--- src/rtl/program_loader_if.sv ---
// Host byte stream and instruction RAM write port of the program loader.
//
// Stream handshake: a byte in in_data moves only on a rising clk edge where
// in_valid and in_ready are both 1. The producer may raise or drop in_valid
// at any time between bytes. in_ready never looks at in_valid.
//
// RAM write port: mem_we is a one-cycle strobe; mem_addr/mem_wdata are valid
// whenever mem_we is 1.
interface program_loader_if;
    logic [7:0] in_data;
    logic       in_valid;
    logic       in_ready;
    logic       mem_we;
    logic [3:0] mem_addr;
    logic [7:0] mem_wdata;

    // Host / environment side: drives the stream, observes the RAM port.
    modport master (
        output in_data,
        output in_valid,
        input  in_ready,
        input  mem_we,
        input  mem_addr,
        input  mem_wdata
    );

    // Loader side: consumes the stream, drives the RAM port.
    modport slave (
        input  in_data,
        input  in_valid,
        output in_ready,
        output mem_we,
        output mem_addr,
        output mem_wdata
    );
endinterface

--- src/rtl/program_loader.sv ---
// Loads a framed program image ({MAGIC, N-1}, N data bytes, 8-bit sum) into
// the 16 x 8 instruction RAM while holding the processor in reset. The hold
// is released only after a frame whose checksum matches.
module program_loader #(
    parameter logic [3:0] MAGIC = 4'hA
) (
    input  logic             clk,
    input  logic             rst,
    input  logic             load_req,
    input  logic             abort,
    program_loader_if.slave  bus,
    output logic             cpu_hold,
    output logic             done,
    output logic             err,
    output logic [2:0]       state_dbg
);

    typedef enum logic [2:0] {
        ST_IDLE   = 3'd0,
        ST_HEADER = 3'd1,
        ST_DATA   = 3'd2,
        ST_CHECK  = 3'd3,
        ST_DONE   = 3'd4
    } state_t;

    state_t     state;
    state_t     state_next;

    logic [4:0] cnt;        // next write address; stops at 16
    logic [3:0] last_idx;   // N-1 from the header
    logic [7:0] sum;        // running sum of data bytes, wraps mod 256

    logic       mem_we_q;
    logic [3:0] mem_addr_q;
    logic [7:0] mem_wdata_q;

    logic       active;
    logic       in_ready;
    logic       accept;
    logic       start;
    logic       hdr_ok;
    logic       last_data;
    logic       sum_ok;
    logic       wr_data;
    logic       set_err;

    // Handshake and frame-field decode shared by the FSM and the datapath.
    always_comb begin
        active    = (state == ST_HEADER) || (state == ST_DATA) || (state == ST_CHECK);
        in_ready  = active && !abort;
        accept    = in_ready && bus.in_valid;
        start     = (state == ST_IDLE) && load_req;
        hdr_ok    = (bus.in_data[7:4] == MAGIC);
        last_data = (cnt == {1'b0, last_idx});
        sum_ok    = (bus.in_data == sum);
    end

    // State register.
    always_ff @(posedge clk) begin
        if (rst) begin
            state <= ST_IDLE;
        end else begin
            state <= state_next;
        end
    end

    // Next state and per-cycle control strobes.
    always_comb begin
        state_next = state;
        wr_data    = 1'b0;
        set_err    = 1'b0;
        unique case (state)
            ST_IDLE: begin
                if (load_req) state_next = ST_HEADER;
            end
            ST_HEADER: begin
                if (abort) begin
                    state_next = ST_IDLE;
                    set_err    = 1'b1;
                end else if (accept) begin
                    if (hdr_ok) begin
                        state_next = ST_DATA;
                    end else begin
                        state_next = ST_IDLE;
                        set_err    = 1'b1;
                    end
                end
            end
            ST_DATA: begin
                if (abort) begin
                    state_next = ST_IDLE;
                    set_err    = 1'b1;
                end else if (accept) begin
                    wr_data = 1'b1;
                    if (last_data) state_next = ST_CHECK;
                end
            end
            ST_CHECK: begin
                if (abort) begin
                    state_next = ST_IDLE;
                    set_err    = 1'b1;
                end else if (accept) begin
                    if (sum_ok) begin
                        state_next = ST_DONE;
                    end else begin
                        state_next = ST_IDLE;
                        set_err    = 1'b1;
                    end
                end
            end
            ST_DONE: begin
                state_next = ST_IDLE;
            end
            default: begin
                state_next = ST_IDLE;
            end
        endcase
    end

    // Header length capture: only a header with the right magic updates N-1.
    always_ff @(posedge clk) begin
        if (rst) begin
            last_idx <= 4'd0;
        end else if (state == ST_HEADER && accept && hdr_ok) begin
            last_idx <= bus.in_data[3:0];
        end
    end

    // Address counter: cleared at session start, saturates at 16.
    always_ff @(posedge clk) begin
        if (rst) begin
            cnt <= 5'd0;
        end else if (start) begin
            cnt <= 5'd0;
        end else if (wr_data && cnt != 5'd16) begin
            cnt <= cnt + 5'd1;
        end
    end

    // Checksum accumulator over data bytes only.
    always_ff @(posedge clk) begin
        if (rst) begin
            sum <= 8'd0;
        end else if (start) begin
            sum <= 8'd0;
        end else if (wr_data) begin
            sum <= sum + bus.in_data;
        end
    end

    // Registered RAM write port; address/data hold their last value between writes.
    always_ff @(posedge clk) begin
        if (rst) begin
            mem_we_q    <= 1'b0;
            mem_addr_q  <= 4'd0;
            mem_wdata_q <= 8'd0;
        end else begin
            mem_we_q <= wr_data;
            if (wr_data) begin
                mem_addr_q  <= cnt[3:0];
                mem_wdata_q <= bus.in_data;
            end
        end
    end

    // Processor hold: raised at session start, dropped only when leaving DONE.
    always_ff @(posedge clk) begin
        if (rst) begin
            cpu_hold <= 1'b0;
        end else if (start) begin
            cpu_hold <= 1'b1;
        end else if (state == ST_DONE) begin
            cpu_hold <= 1'b0;
        end
    end

    // Sticky error: cleared only by a new session or reset.
    always_ff @(posedge clk) begin
        if (rst) begin
            err <= 1'b0;
        end else if (start) begin
            err <= 1'b0;
        end else if (set_err) begin
            err <= 1'b1;
        end
    end

    assign done          = (state == ST_DONE);
    assign state_dbg     = state;
    assign bus.in_ready  = in_ready;
    assign bus.mem_we    = mem_we_q;
    assign bus.mem_addr  = mem_addr_q;
    assign bus.mem_wdata = mem_wdata_q;

endmodule

--- src/flat_wrapper.sv ---
// flat-port wrapper written by rule: the top's interface ports become plain ports
module program_loader_flat 
#(
    parameter logic [3:0] MAGIC = 4'hA
)
  (clk, rst, load_req, abort, cpu_hold, done, err, state_dbg, bus_in_data, bus_in_valid, bus_in_ready, bus_mem_we, bus_mem_addr, bus_mem_wdata);
  program_loader_if bus_i ();
  input  logic clk;
  input  logic rst;
  input  logic load_req;
  input  logic abort;
  output logic cpu_hold;
  output logic done;
  output logic err;
  output logic [2:0] state_dbg;
  input wire logic [$bits(bus_i.in_data)-1:0] bus_in_data;
  input wire logic [$bits(bus_i.in_valid)-1:0] bus_in_valid;
  output wire logic [$bits(bus_i.in_ready)-1:0] bus_in_ready;
  output wire logic [$bits(bus_i.mem_we)-1:0] bus_mem_we;
  output wire logic [$bits(bus_i.mem_addr)-1:0] bus_mem_addr;
  output wire logic [$bits(bus_i.mem_wdata)-1:0] bus_mem_wdata;
  assign bus_i.in_data = bus_in_data;
  assign bus_i.in_valid = bus_in_valid;
  assign bus_in_ready = bus_i.in_ready;
  assign bus_mem_we = bus_i.mem_we;
  assign bus_mem_addr = bus_i.mem_addr;
  assign bus_mem_wdata = bus_i.mem_wdata;
  program_loader #(.MAGIC(MAGIC)) u_core (.clk(clk), .rst(rst), .load_req(load_req), .abort(abort), .bus(bus_i), .cpu_hold(cpu_hold), .done(done), .err(err), .state_dbg(state_dbg));
endmodule
--- config.mk ---
export PLATFORM = asap7
export DESIGN_NAME = program_loader_flat
export DESIGN_NICKNAME = d
export VERILOG_FILES = /design/src/rtl/program_loader_if.sv /design/src/rtl/program_loader.sv /design/src/flat_wrapper.sv
export SDC_FILE = /design/constraint.sdc
export NUM_CORES = 1
export LEC_CHECK = 0
export ABC_AREA = 1
export BUFFER_PORTS_ARGS = -buffer_cell BUFx4_ASAP7_75t_R
export CAP_MARGIN = 20
export CORE_UTILIZATION = 52
export CORNER = BC
export DETAILED_ROUTE_END_ITERATION = 10
export PLACE_DENSITY = 0.76
export SETUP_SLACK_MARGIN = 2.0
export SLEW_MARGIN = 20
export SYNTH_ARGS = -nofsm -noshare
export SYNTH_HDL_FRONTEND = slang
export SYNTH_SLANG_ARGS = --single-unit
--- constraint.sdc ---
# times in ps, capacitances in fF
create_clock -name clk -period 170 [get_ports clk]
set_clock_uncertainty 15 [all_clocks]
set_input_delay 51 -clock clk [delete_from_list [all_inputs] [get_ports clk]]
set_output_delay 51 -clock clk [all_outputs]
set_load 3 [all_outputs]
# After elaboration in Yosys (flattened, before gate mapping)
# Index checks and enable logic that the tools add are counted.
# word_totals
elab_cells	61
inputBits	13
reg_bits	35
out_inout_bits	20
# op_classes
n_mux	24
add_sub_neg	2
n_reduce_logical	13
eq_ne	13
# ops
operator	n
2-to-1 mux 3 bit	9
2-to-1 mux 1 bit	12
inequality test 3 x 2 -> 1 bit, second input constant	4
one-hot mux 3 bit (4 select lines)	1
adder 8 bit	1
== test 8 bit	1
== test 3 x 2 -> 1 bit, second input constant	2
logical AND 1 bit	6
adder 5 x 1 -> 5 bit, second input constant	1
== test 5 x 4 -> 1 bit	1
inequality test 5 bit, second input constant	1
AND reduction 5 bit	1
== test 4 bit, second input constant	1
== test 3 x 1 -> 1 bit, second input constant	1
== test 3 bit, second input constant	1
logical NOT 3 bit	1
one-hot mux 1 bit (3 select lines)	1
logical OR 1 bit	2
2-to-1 mux 2 bit	1
inequality test 2 bit, second input constant	1
nonzero test 2 bit	1
OR reduction 2 bit	1
logical NOT 1 bit	1

# Depth between registers and ports, before layout
# Gate-level depths: netlist (run 1).
# logic_depth
ltp_word	9
ltp_mapped	10
mapped_depth_nobuf	9

# Least setup slack after synthesis (run 1)
# OpenSTA, ideal clock, no wires.
# synth_path
path_kind	reg2reg
startpoint	register u_core.state[0], in the netlist u_core.state_dbg[0]
endpoint	register u_core.cnt[3]
setup_slack_ps	-30.8
path_stages_with_launch	8
setup_ps	15.0
arrival_ps	170.7
required_ps	140.0
path_buffers	1
synth_period_minus_slack_ps	200.8
path_cell_list	DFFHQNx1 -> NAND2x2 -> AND2x4 -> NAND3x2 -> INVx4 -> BUFx6f -> AND3x1 -> OA21x2
# synth_via
elab_chain_cells	9
elab_cells_between_ends	14
cone_classes	eq/ne: 3; mux: 3; reduce/logical: 8
# synth_rtl
item	line_no	source
from (decl)	program_loader.sv:26	state_t state;
from (signal assigned)	program_loader.sv:63	state <= state_next;
== test 3 x 1 -> 1 bit / == test 3 x 2 -> 1 bit (equally long branches)	program_loader.sv:49	active = (state == ST_HEADER) || (state == ST_DATA) || (state == ST_CHECK);
logical OR 1 bit	program_loader.sv:49	
logical OR 1 bit (*)	program_loader.sv:49	
logical AND 1 bit (*)	program_loader.sv:50	in_ready = active && !abort;
named net bus_in_ready	flat_wrapper.sv:18	output wire logic [$bits(bus_i.in_ready)-1:0] bus_in_ready;
logical AND 1 bit (*)	program_loader.sv:51	accept = in_ready && bus.in_valid;
2-to-1 mux 1 bit (*)	program_loader.sv:93	end else if (accept) begin
2-to-1 mux 1 bit (*)	program_loader.sv:90	if (abort) begin
2-to-1 mux 1 bit (*)	program_loader.sv:72	unique case (state)
logical AND 1 bit (*)	program_loader.sv:135	end else if (wr_data && cnt != 5'd16) begin
to (signal assigned)	program_loader.sv:136	cnt <= cnt + 5'd1;
to (decl)	program_loader.sv:29	logic [4:0] cnt;
# The timed path passes the listed nets; every way through them passes the cells marked *.
# A chain may end at the register's enable or synchronous reset.

# Worst setup path after layout (run 1)
# layout_path
startpoint	register u_core.state[2], in the netlist u_core.state_dbg[2]
endpoint	register u_core.cnt[3]
# layout_via
elab_chain_cells	9
elab_cells_between_ends	14
cone_classes	eq/ne: 3; mux: 3; reduce/logical: 8
# layout_rtl
item	line_no
== test 3 x 1 -> 1 bit / == test 3 x 2 -> 1 bit (equally long branches)	program_loader.sv:49, program_loader.sv:72
logical OR 1 bit (2 in a row)	program_loader.sv:49
logical AND 1 bit	program_loader.sv:50
logical AND 1 bit	program_loader.sv:51
2-to-1 mux 1 bit	program_loader.sv:93
2-to-1 mux 1 bit	program_loader.sv:90
2-to-1 mux 1 bit	program_loader.sv:72
logical AND 1 bit	program_loader.sv:135
# Several ways; a longest one is shown, not always the timed one.

==> results of run 1 <==
worst max path at each step:
stage / from / to / slack, ps / cells past startpoint
after CTS: u_core.state_dbg[0] / done / -37 / 4
after floorplan: u_core.state_dbg[1] / u_core.cnt[3] / -27 / 7
final: u_core.state_dbg[2] / u_core.cnt[3] / -39 / 10
after global placement: bus_in_data[0] / u_core.sum[6] / -36 / 9
after global routing: u_core.state_dbg[2] / u_core.cnt[3] / -44 / 10
after detailed placement: bus_in_data[2] / u_core.sum[7] / -38 / 9
state kept, by name (all words and copies together) (netlist names):
register and cells:
u_core.bus.mem_wdata 8, u_core.sum 8, u_core.cnt 5, u_core.bus.mem_addr 4, u_core.last_idx 4, u_core.state_dbg 3
u_core.bus.mem_we 1, u_core.cpu_hold 1, u_core.err 1
power groups by stage:
stage	combinational, mW	clock (mW)	sequential, mW
floorplan	0.0705	0	0.328
global placement	0.127	0	0.328
detailed placement	0.128	0	0.328
CTS	0.149	0.277	0.314
global route	0.154	0.285	0.315
finish	0.148	0.275	0.314
cell type report:
cell class / count / area (um2) / area share, %
Clock buffer: 8 / 1.11 / 2.40
Inverter: 52 / 2.61 / 5.65
Multi-Input combinational cell: 170 / 18.8 / 40.6
Sequential cell: 35 / 10.2 / 22.2
Tap cell: 56 / 1.63 / 3.54
Timing Repair Buffer: 112 / 11.8 / 25.6
placed cells by master (no fill, tap or decap), types with 6 or more instances in the layout:
cell                   n
BUFx3_ASAP7_75t_R     62
AND3x1_ASAP7_75t_R     6
BUFx2_ASAP7_75t_R      6
INVx1_ASAP7_75t_R     41
DFFHQNx1_ASAP7_75t_R  33
BUFx4f_ASAP7_75t_R    16
OAI21x1_ASAP7_75t_R   10
BUFx6f_ASAP7_75t_R    21
NOR2x1_ASAP7_75t_R    17
NAND2x1_ASAP7_75t_R   22
XOR2x2_ASAP7_75t_R     7
AOI21x1_ASAP7_75t_R   24
AO21x1_ASAP7_75t_R    17
BUFx4_ASAP7_75t_R     12
OA21x2_ASAP7_75t_R    28
critical path, cell delays in order, from the launching register on:
cell and delay [ps]:
DFFHQNx1_ASAP7_75t_R 41, BUFx6f_ASAP7_75t_R 17, INVx6_ASAP7_75t_R 6, NOR2x2_ASAP7_75t_R 6, AND2x4_ASAP7_75t_R 14, BUFx6f_ASAP7_75t_R 13, NAND3x2_ASAP7_75t_R 26, INVx4_ASAP7_75t_R 18
NAND2x2_ASAP7_75t_R 14, AND2x2_ASAP7_75t_R 15, OA21x2_ASAP7_75t_R 14
Yosys cell counts, types with 2 or more instances:
library cell	number	area share (%)
AND2x2_ASAP7_75t_R	5	1.4
AND3x1_ASAP7_75t_R	6	1.6
AO21x1_ASAP7_75t_R	17	4.7
AOI21x1_ASAP7_75t_R	24	8.8
BUFx2_ASAP7_75t_R	2	0.46
BUFx6f_ASAP7_75t_R	4	1.8
DFFHQNx1_ASAP7_75t_R	35	32
INVx1_ASAP7_75t_R	47	6.5
INVx2_ASAP7_75t_R	3	0.55
NAND2x1_ASAP7_75t_R	25	6.9
NAND3x1_ASAP7_75t_R	3	1.5
NOR2x1_ASAP7_75t_R	18	4.9
NOR2x2_ASAP7_75t_R	2	0.91
NOR3x1_ASAP7_75t_R	2	1.0
OA21x2_ASAP7_75t_R	28	9.0
OAI21x1_ASAP7_75t_R	10	3.7
OR2x2_ASAP7_75t_R	4	1.1
OR4x1_ASAP7_75t_R	2	0.64
XNOR2x2_ASAP7_75t_R	5	2.5
XOR2x2_ASAP7_75t_R	7	3.5
timing repair:
item	in CTS	in global routing
setup endpoints to repair	53	53
gates cloned	3	0
pin swaps	24	8
gates resized for setup	51	11
setup buffers	16	8
layer usage:
metal	global-route usage, %	up-vias	wire length (um)
M7	0	-	0
M1	-	1062	-
M5	2.12	0	16
M3	17.2	105	319
M4	2.83	16	68
M2	20.5	1346	255
M6	0	0	0
per-stage QoR:
step	cell area [um2]	utilization, %
floorplan	32.1	-
global placement	41.4	70.5
detailed placement	41.4	70.5
CTS	45.7	77.7
global route	46.2	78.6
finish	46.2	78.6
kinds of logic (layout without fill, tap and decap cells):
family          Yosys count  count (layout)
compound gates           81              81
xor+xnor                 12              12
fa+ha+maj                 2               2
buf+inv                  59             172
flops                    35              35
simple gates             75              75
==> results, run 1 <==
- The worst-case register-to-register setup slack is -39 ps.
- The peak supply drop is 5270 uV.
- The mapped netlist covers ~32 um2.
- The proportion of power drawn by combinational gates is 20.1%.
- The instance count of the mapped netlist is 264.
- The share of the synthesized netlist area taken by xor and xnor gates is 6.04%.
- The worst setup path is launched from a register.
- The share of the yosys chip area belonging to registers is 32.0%.
- The later-pin clock latency in the skew report is roughly 39 ps.
- The number of nets at the end of the flow is 390.
- For the worst setup path, the data required time is 187 ps.
- The number of placed cells counting well taps is 402.
- The top achievable clock speed is 4790 MHz.
- The smallest hold slack is roughly 23 ps.
- The floorplan step defined a die boundary enclosing 96.6 um2.
- Summing internal, switching and leakage power gives 0.737 mW.
- In this run, synthesis produced a sequential element count of 35.
- The count of buffers from port buffering is 32.
- The initial utilization of the core area, before any placement, comes to 54.2%.
- Setup repair after global routing could not meet its margin everywhere.
- The I/O pin count is 33.
- Entering global routing, the biggest net connects 12 pins.
- The type of the tightest min-delay check is in2reg.
- The cell-internal power is approximately 0.56 mW.
- The share of flip-flops with an asynchronous set or reset is 0%.
- The slew at the pin closest to its max-slew limit is 48.1 ps.
- The count of yosys warnings during synthesis is 1.
- The number of endpoints with negative hold slack in the final report is 0.
- The total inserted antenna cells is 0.
- The number of violations reported at the end of detailed-routing iteration 0 is 30.
- The worst hold path terminates at u_core.cpu_hold.
- The max-cap violation count is 0.
- TritonCTS built the clock tree.
- The clock slew at the register clock pins of the worst setup and hold paths is 26 ps.
- In the synthesized netlist the dominant register cell turns out to be DFFHQNx1_ASAP7_75t_R.
- The final routed wirelength across all metal layers is 660 um.
- The adder-cell share of the synthesized area is 1.05%.
- The via count normalized by instance count is 5.84.
- In this run, the clock network consumes 37.3% of the power.
- The core area is 58.8 um2.
- The worst slew margin relative to its limit is 85.0%.
- Of the total synthesized cell area, the portion taken by AND, OR, NAND and NOR gates is 23.8%.
- Measured along the x axis, the die boundary spans 9.83 um.
- The total negative slack for setup checks is -1096 ps.
- For the finished layout, the period the worst path requires is 209 ps.
- Sequential cells account for 42.6% of the total power.
- The clock tree root buffer cell is BUFx2_ASAP7_75t_R.
- The worst reg2reg path startpoint is u_core.state_dbg[2].
- After detailed routing, the average wire length per cell comes to 1.52 um.
- The final number of max-transition violations is 0.
- The weighted congestion reported at the end of routability-driven placement is 0.527.
- The synthesized netlist contains 35 unique library cells.
- The total of fill cells in the finished design is 296.
- The largest driver fanout on the critical path is 7.
- Counting every net in the synthesized netlist gives roughly 280.
- The HPWL after detailed placement is about 470 um.
- The routed layout has between 2k and 3k vias.
- The level count of the clock H-tree is 2.
- Excluding fillers, the count of instances in the completed layout stands at 433.
- After synthesis, the largest family of logic cells by area is compound AO/OA/AOI/OAI gates.
- The analysis attributes to cell leakage a power of about 37 nW.
- The number of search-and-repair iterations in the first detailed-routing pass is 3.
- For the worst setup path, the data arrival time is 226 ps.
- For the worst flop-to-flop path, the logic depth is 10.
- The number of rows in the core area is 28.
- The count of clock tree sinks is 35.
- The die is 9.83 um tall.
- The area growth from synthesis to layout is 44.9%.
- Dividing the synthesized area by the synthesized cell count gives 0.121 um2.
- The endpoint identified for the worst register-to-register timing path is u_core.cnt[3].
- After detailed routing, the number of remaining DRC violations is 0.
- Setup violations remaining at the end of the flow were counted as 41.
- The worst hold path passes through 3 cells.
- The run finished, with violations left.
- The switching portion of total power is between 20% and 30%.
- The critical path start-end classification is reg2reg.
- The cts-stage hold buffer count is 0.
- The share of post-route cells with drive strength above 1 is 51.7%.
- The net switching power is 0.181 mW.
- The final critical-path share of the clock period is 123%.
- The count of nets left with antenna violations once routing finished came out at 0.
- The first-pass GRT wire length is 1090 um.
- Summing the areas of all compound-gate instances in the mapped netlist gives between 20% and 30% of the synthesized area.
- Counting the buffers created by CTS gives 5.
- For this run the aggregate overflow at the end of global routing stands at 0.
- Counting along the longest clock path gives a buffer depth of 2.
- The via count of the first global-routing pass was 2421.
- Timing analysis after detailed placement gives a worst setup slack of -38.3 ps.
- Power spread over the standard cell area amounts to 16000 nW/um2.
- The worst setup path is captured at a register.
- The worst hold path begins at rst.
- The final reports fail on setup timing.
- Global routing used under 10% of the available tracks.
- In the post-route analysis, the smallest setup slack over all paths is -38.8 ps.
No activity file was read; power rests on OpenSTA's default activity.
==> run 2, diff against run 1 <==
--- a/config.mk
+++ b/config.mk
@@ -10,6 +10,6 @@
 export CAP_MARGIN = 20
-export CORE_UTILIZATION = 52
+export CORE_UTILIZATION = 59
 export CORNER = BC
 export DETAILED_ROUTE_END_ITERATION = 10
-export PLACE_DENSITY = 0.76
+export PLACE_DENSITY = 0.82
 export SETUP_SLACK_MARGIN = 2.0
==> constraint.sdc (replaced) <==
# times in ps, capacitances in fF
create_clock -name clk -period 260 [get_ports clk]
set_clock_uncertainty 15 [all_clocks]
set_input_delay 78 -clock clk [delete_from_list [all_inputs] [get_ports clk]]
set_output_delay 78 -clock clk [all_outputs]
set_load 2 [all_outputs]
==> results, run 2 (synthesis results as in run 1) <==
- The required time at the endpoint of the critical path is 167 ps.
- The count of buffers from port buffering is 32.
- The critical path start-end classification is reg2out.
- In this run the most critical hold path is launched from u_core.last_idx[1].
- The congestion estimate from routability-driven global placement came to 0.541.
- In the global route stage, M2 resource usage came out at 18.1%.
- The die is 9.35 um tall.
- In this run, CTS created clock tree buffers numbering 5.
- The filler cells instantiated in the layout total 278.
- In the global route stage, overall resource usage came out at 7.85%.
- Wires add up to between 500 and 600 um.
- STA classifies the critical path endpoint as an output pin.
- The largest net degree at the start of global routing is 18.
- The worst-path cell with the longest stage delay is DFFHQNx2_ASAP7_75t_R.
- The analysis attributes to cell leakage a power of 24.6 nW.
- STA classifies the critical path startpoint as a register.
- For this run, design rule violations remaining after detail routing come to 0.
- The via count normalized by instance count is 6.03.
- The most frequent standard cell in the layout excluding fill and tap cells is INVx1_ASAP7_75t_R.
- After layout, the worst setup slack is 9.40 ps.
- The library cells used most frequently in the layout, excluding fill and tap cells, are INVx1_ASAP7_75t_R (47), BUFx4_ASAP7_75t_R (32), DFFHQNx1_ASAP7_75t_R (32), OA21x2_ASAP7_75t_R (28), NAND2x1_ASAP7_75t_R (25).
- After the last flow step, the layout net total stands at roughly 310.
- The number of violations reported at the end of detailed-routing iteration 0 is 22.
- The largest buffer count on any clock path is 2.
- In the final timing run, aggregate negative setup slack is 0 ps.
- The cts-stage hold buffer count is 0.
- The worst slew margin relative to its limit is 84.1%.
- The worst slack at placement is 17.8 ps.
- The routed layout has between 2k and 2.5k vias.
- The clock tree from TritonCTS is built.
- The core region is 51.2 um2.
- Setup violations remaining at the end of the flow were counted as 0.
- The number of setup buffers added after CTS is 0.
- The hold path depth is 1.
- The clock tree root buffer cell is BUFx2_ASAP7_75t_R.
- In this run the worst hold path is classified as reg2reg.
- On the worst path, the slowest cell contributes a delay of 56 ps.
- Walking the worst path, the cells encountered are NAND2x2 -> AND2x4 -> BUFx4.
- The design draws around 0.39 mW.
- The area of the multi-input gates is 18.4 um2.
- The peak supply drop is ~2200 uV.
- The final instance area is 36.9 um2.
- The area after detailed placement is around 36 um2.
- The routed design could run at a clock period as short as 251 ps.
- The floorplan has 26 rows.
- The final number of max-transition violations came to 0.
- The endpoint identified for the worst register-to-register timing path is u_core.bus.mem_wdata[5].
- The number of endpoints with negative hold slack in the final report came to 0.
- The remaining number of nets flagged by the antenna check after routing is 0.
- Counting cells, the worst reg-to-reg path comes to 7.
- The level count of the clock H-tree is 2.
- The number of search-and-repair iterations in the first detailed-routing pass is 3.
- Once the floorplan was initialized, standard cells occupied 62.3% of the core.
- The clock reaches the later pin of the worst-skew pair after 38 ps.
- The area of the die is 87.4 um2.
- Data on the critical path arrives at its endpoint at 158 ps.
- The first-pass GRT wire length is 880 um.
- The largest driver fanout on the critical path is 5.
- The routing layer with the top usage in global route is M2.
- Global routing finished with a remaining overflow of 0.
- The HPWL after detailed placement is 417 um.
- The via count of the first global-routing pass was 2055.
- The share of post-route cells with drive strength above 1 is 36.3%.
- In the finished design, the share of the clock period the worst path needs comes to 96.4%.
- The startpoint identified for the worst register-to-register timing path is u_core.state_dbg[2].
- The worst-case register-to-register setup slack is 51 ps.
- The total power density per cell area is 10500 nW/um2.
- The run finished with clean final reports.
- Setup repair after global routing left no endpoint under its margin.
- The M4 usage in global routing is 2.72%.
- The clock slew at the register clock pins of the worst setup and hold paths is around 24 ps.
- 33 I/O pins were placed.
- The mean routed wirelength per cell is roughly 1.5 um.
- The worst hold path terminates at u_core.last_idx[1].
- For this design, the sink count on the clock tree is 35.
- The max-cap violation count is 0.
- The area growth from synthesis to layout is 15.9%.
- 0 antenna diodes ended up in the layout.
- The global-route M3 utilization is 14.9%.
- For the pin with the worst max-slew slack, the measured transition is 50.8 ps.
- The top achievable clock speed is 3990 MHz.
- In this run the horizontal extent of the chip is 9.35 um.
- Registers take 10.2 um2.
==> run 2: stage by stage <==
step                      hold WS (ps)  std cells  util, %
after floorplan                   22.5        264        -
after global placement            23.5        344     70.8
after detailed placement          23.9        344     70.8
after CTS                         24.4        352     72.1
after global routing              25.7        352     72.2
final                             23.9        352     72.2
==> run 2: power breakdown <==
| part | switching (mW) | total, mW | internal, mW |
|---|---|---|---|
| sequential | 0.00214 | 0.206 | 0.204 |
| clock | 0.0678 | 0.117 | 0.0492 |
| combinational | 0.0348 | 0.0627 | 0.0279 |
==> run 2: what timing repair did <==
action | CTS | global route
endpoints found under the setup margin | 0 | 1
gates resized for setup | 0 | 3
endpoints found under the hold margin | 0 | 0
==> run 2: final cells by class <==
cell class	instances	share of cell area, %
Clock buffer	8	1.82
Inverter	52	6.59
Multi-Input combinational cell	170	49.9
Sequential cell	35	27.8
Tap cell	52	4.11
Timing Repair Buffer	35	9.87
==> run 2: how the worst max path moves through the flow <==
stage / from / endpoint / slack [ps] / cells past startpoint
after global placement: abort / u_core.bus.mem_wdata[7] / 19 / 7
after detailed placement: bus_in_data[0] / u_core.sum[6] / 18 / 9
after CTS: u_core.state_dbg[2] / bus_in_ready / 4 / 4
after global routing: u_core.state_dbg[0] / bus_in_ready / 3 / 3
final: u_core.state_dbg[0] / bus_in_ready / 9 / 3
after floorplan: bus_in_data[0] / u_core.sum[6] / 43 / 8
==> run 2: worst max-delay path: cells and delay by family (launching register included) <==
kind,cells,cell delay [ps]
buffers and inverters,1,20
AND/OR/NAND/NOR,2,43
flip-flops,1,56
==> run 2: layer usage <==
layer  up-vias  wire (um)
M5           0         18
M1         908          -
M6           0          0
M2        1097        213
M4          20         46
M7           -          0
M3          99        242
==> run 3, diff against run 2 <==
- CORE_UTILIZATION: 59 -> 55
- PLACE_DENSITY: 0.82 -> 0.77
==> results, run 3 (synthesis results as in run 1) <==
- Based on the critical path, the design can be clocked at up to 3950 MHz.
- Global routing consumed, on the M2 layer, about 18% of the routing resources.
- The total of fill cells in the finished design is around 320.
- For this run, global-route usage on M4 was measured as 3.06%.
- The total global routing track utilization is 8.10%.
- The number of endpoints with negative hold slack in the final report came to 0.
- The library cell used most frequently in the layout, excluding fill and tap cells, is INVx1_ASAP7_75t_R.
- The final routed wirelength across all metal layers is 551 um.
- The final number of max-transition violations is 0.
- The data arrival time of the critical path is 160 ps.
- The region available for standard cell placement spans 55.1 um2.
- Across the whole layout, storage elements account for 10.2 um2.
- The weighted congestion reported at the end of routability-driven placement is roughly 0.54.
- The run finished with clean final reports.
- The HPWL after detailed placement is 427 um.
- For this design the static power due to leakage is between 20 and 25 nW.
- The endpoint class of the critical path is an output pin.
- Setup violations remaining at the end of the flow were counted as 0.
- The mean routed wirelength per cell is 1.53 um.
- The worst slew margin relative to its limit is around 85%.
- The number of cells on the worst reg-to-reg path is 7.
- Buffers inserted during clock tree synthesis total 5.
- The number of remaining DRC errors is 0.
- The horizontal die dimension is 9.61 um.
- The y dimension of the die is 9.61 um.
- The I/O pin count is 33.
- The hold path depth is 1.
- The first detailed-routing pass took 2 iterations.
- Setup repair after global routing left no endpoint under its margin.
- The smallest hold slack is 24.7 ps.
- After the first detailed-routing iteration, the DRC count stood at 19.
- For this configuration, the core starts out at a cell density of 57.8%.
- The largest net degree at the start of global routing is 18.
- The count of nets left with antenna violations once routing finished came out at 0.
- The share of post-route cells with drive strength above 1 is between 30 and 40%.
- Global routing consumed, on the M3 layer, 15.9% of the routing resources.
- The count of buffers from port buffering is 32.
- The via count of the first global-routing pass is 2146.
- The later-pin clock latency in the skew report is 39 ps.
- The total negative slack for setup checks is 0 ps.
- Counting along the longest clock path gives a buffer depth of 2.
- For the worst setup path, the data required time is approximately 170 ps.
- The kind of start point of the critical path is a register.
- After detailed routing, the number of vias per cell comes to 6.13.
- After layout, the worst path uses between 90% and 100% of the clock period.
- The area growth from synthesis to layout is 17.1%.
- The total inserted antenna cells is 0.
- The shortest period the worst path allows is approximately 250 ps.
- The total overflow left after global routing is 0.
- The largest driver fanout on the critical path is 6.
- The clock net in this run drives a total of 35 sinks.
- The total power density per cell area is 10500 nW/um2.
- The finished cells cover 37.3 um2.
- The critical path start-end classification is reg2out.
- In the final layout, the multi-input gates occupy approximately 18 um2.
- The clock tree root buffer cell is BUFx2_ASAP7_75t_R.
- Buffers inserted to repair hold after CTS numbered 0.
- The clock tree from TritonCTS is built.
- The tool flagged a number of max-cap violations equal to 0.
- The final route contains 2199 vias.
- The first global-routing pass estimated 935 um of wire.
- The peak supply drop is roughly 3100 uV.
- The area after detailed placement is 36.2 um2.
- At the end of the flow, the number of nets in the layout was 318.
- The floorplan has 27 rows.
- The die covers 92.4 um2.
- The worst hold path belongs to the class reg2reg.
- The routing layer with the top usage in global route is M2.
- In the layout the commonest cells are INVx1_ASAP7_75t_R (47), BUFx4_ASAP7_75t_R (32), DFFHQNx1_ASAP7_75t_R (32), OA21x2_ASAP7_75t_R (28), NAND2x1_ASAP7_75t_R (25).
- The slew at the pin closest to its max-slew limit is around 48 ps.
- The H-tree generated during clock tree synthesis spans 2 levels.
- The clock slew at the register clock pins of the worst setup and hold paths is 25 ps.
-- run 3: per-stage QoR --
step,cells,total power [mW],worst slack (ps),util [%]
CTS,355,0.389,2.79,67.0
floorplan,264,0.259,43.0,-
global placement,347,0.277,20.7,65.8
finish,359,0.390,6.89,67.7
detailed placement,347,0.277,18.4,65.8
global route,359,0.400,2.15,67.7
-- run 3: worst paths after layout --
path                             end                start  slack (ps)
min reg2reg       u_core.last_idx[1]   u_core.last_idx[1]          25
max reg2reg  u_core.bus.mem_wdata[4]  u_core.state_dbg[2]          49
max                     bus_in_ready  u_core.state_dbg[2]           7
min               u_core.last_idx[1]   u_core.last_idx[1]          25
-- run 3: final cells by class --
class                           instances  share of cell area, %
Tap cell                               54                   4.22
Inverter                               52                   6.53
Multi-Input combinational cell        170                   49.4
Clock buffer                            8                   1.80
Timing Repair Buffer                   40                   10.6
Sequential cell                        35                   27.5
-- run 3: worst max-delay path, cell delays in order, from the launching register on --
cell and delay, ps:
DFFHQNx2_ASAP7_75t_R 61, INVx6_ASAP7_75t_R 11, NOR2x2_ASAP7_75t_R 7, AND2x4_ASAP7_75t_R 18, BUFx4_ASAP7_75t_R 21
-- run 3: power breakdown --
group          leakage [nW]  switching [mW]  total (mW)  internal [mW]
sequential             5.89         0.00148       0.206          0.204
clock                 0.435          0.0694       0.119         0.0492
combinational          18.6          0.0360      0.0658         0.0298
total                  25.0           0.107       0.390          0.283
-- run 3: layer usage --
metal / wire length (um) / share of wire (%) / vias to the layer above
M7: 0 / 0 / -
M6: 0 / 0 / 0
M5: 15 / 2.7 / 0
M4: 55 / 10 / 15
M3: 258 / 47 / 93
M2: 221 / 40 / 1173
M1: - / - / 918
-- run 3: what timing repair did --
item                       CTS  global route
gates resized for setup      1             2
setup buffers                0             4
pin swaps                    0             0
setup endpoints to repair    1             1
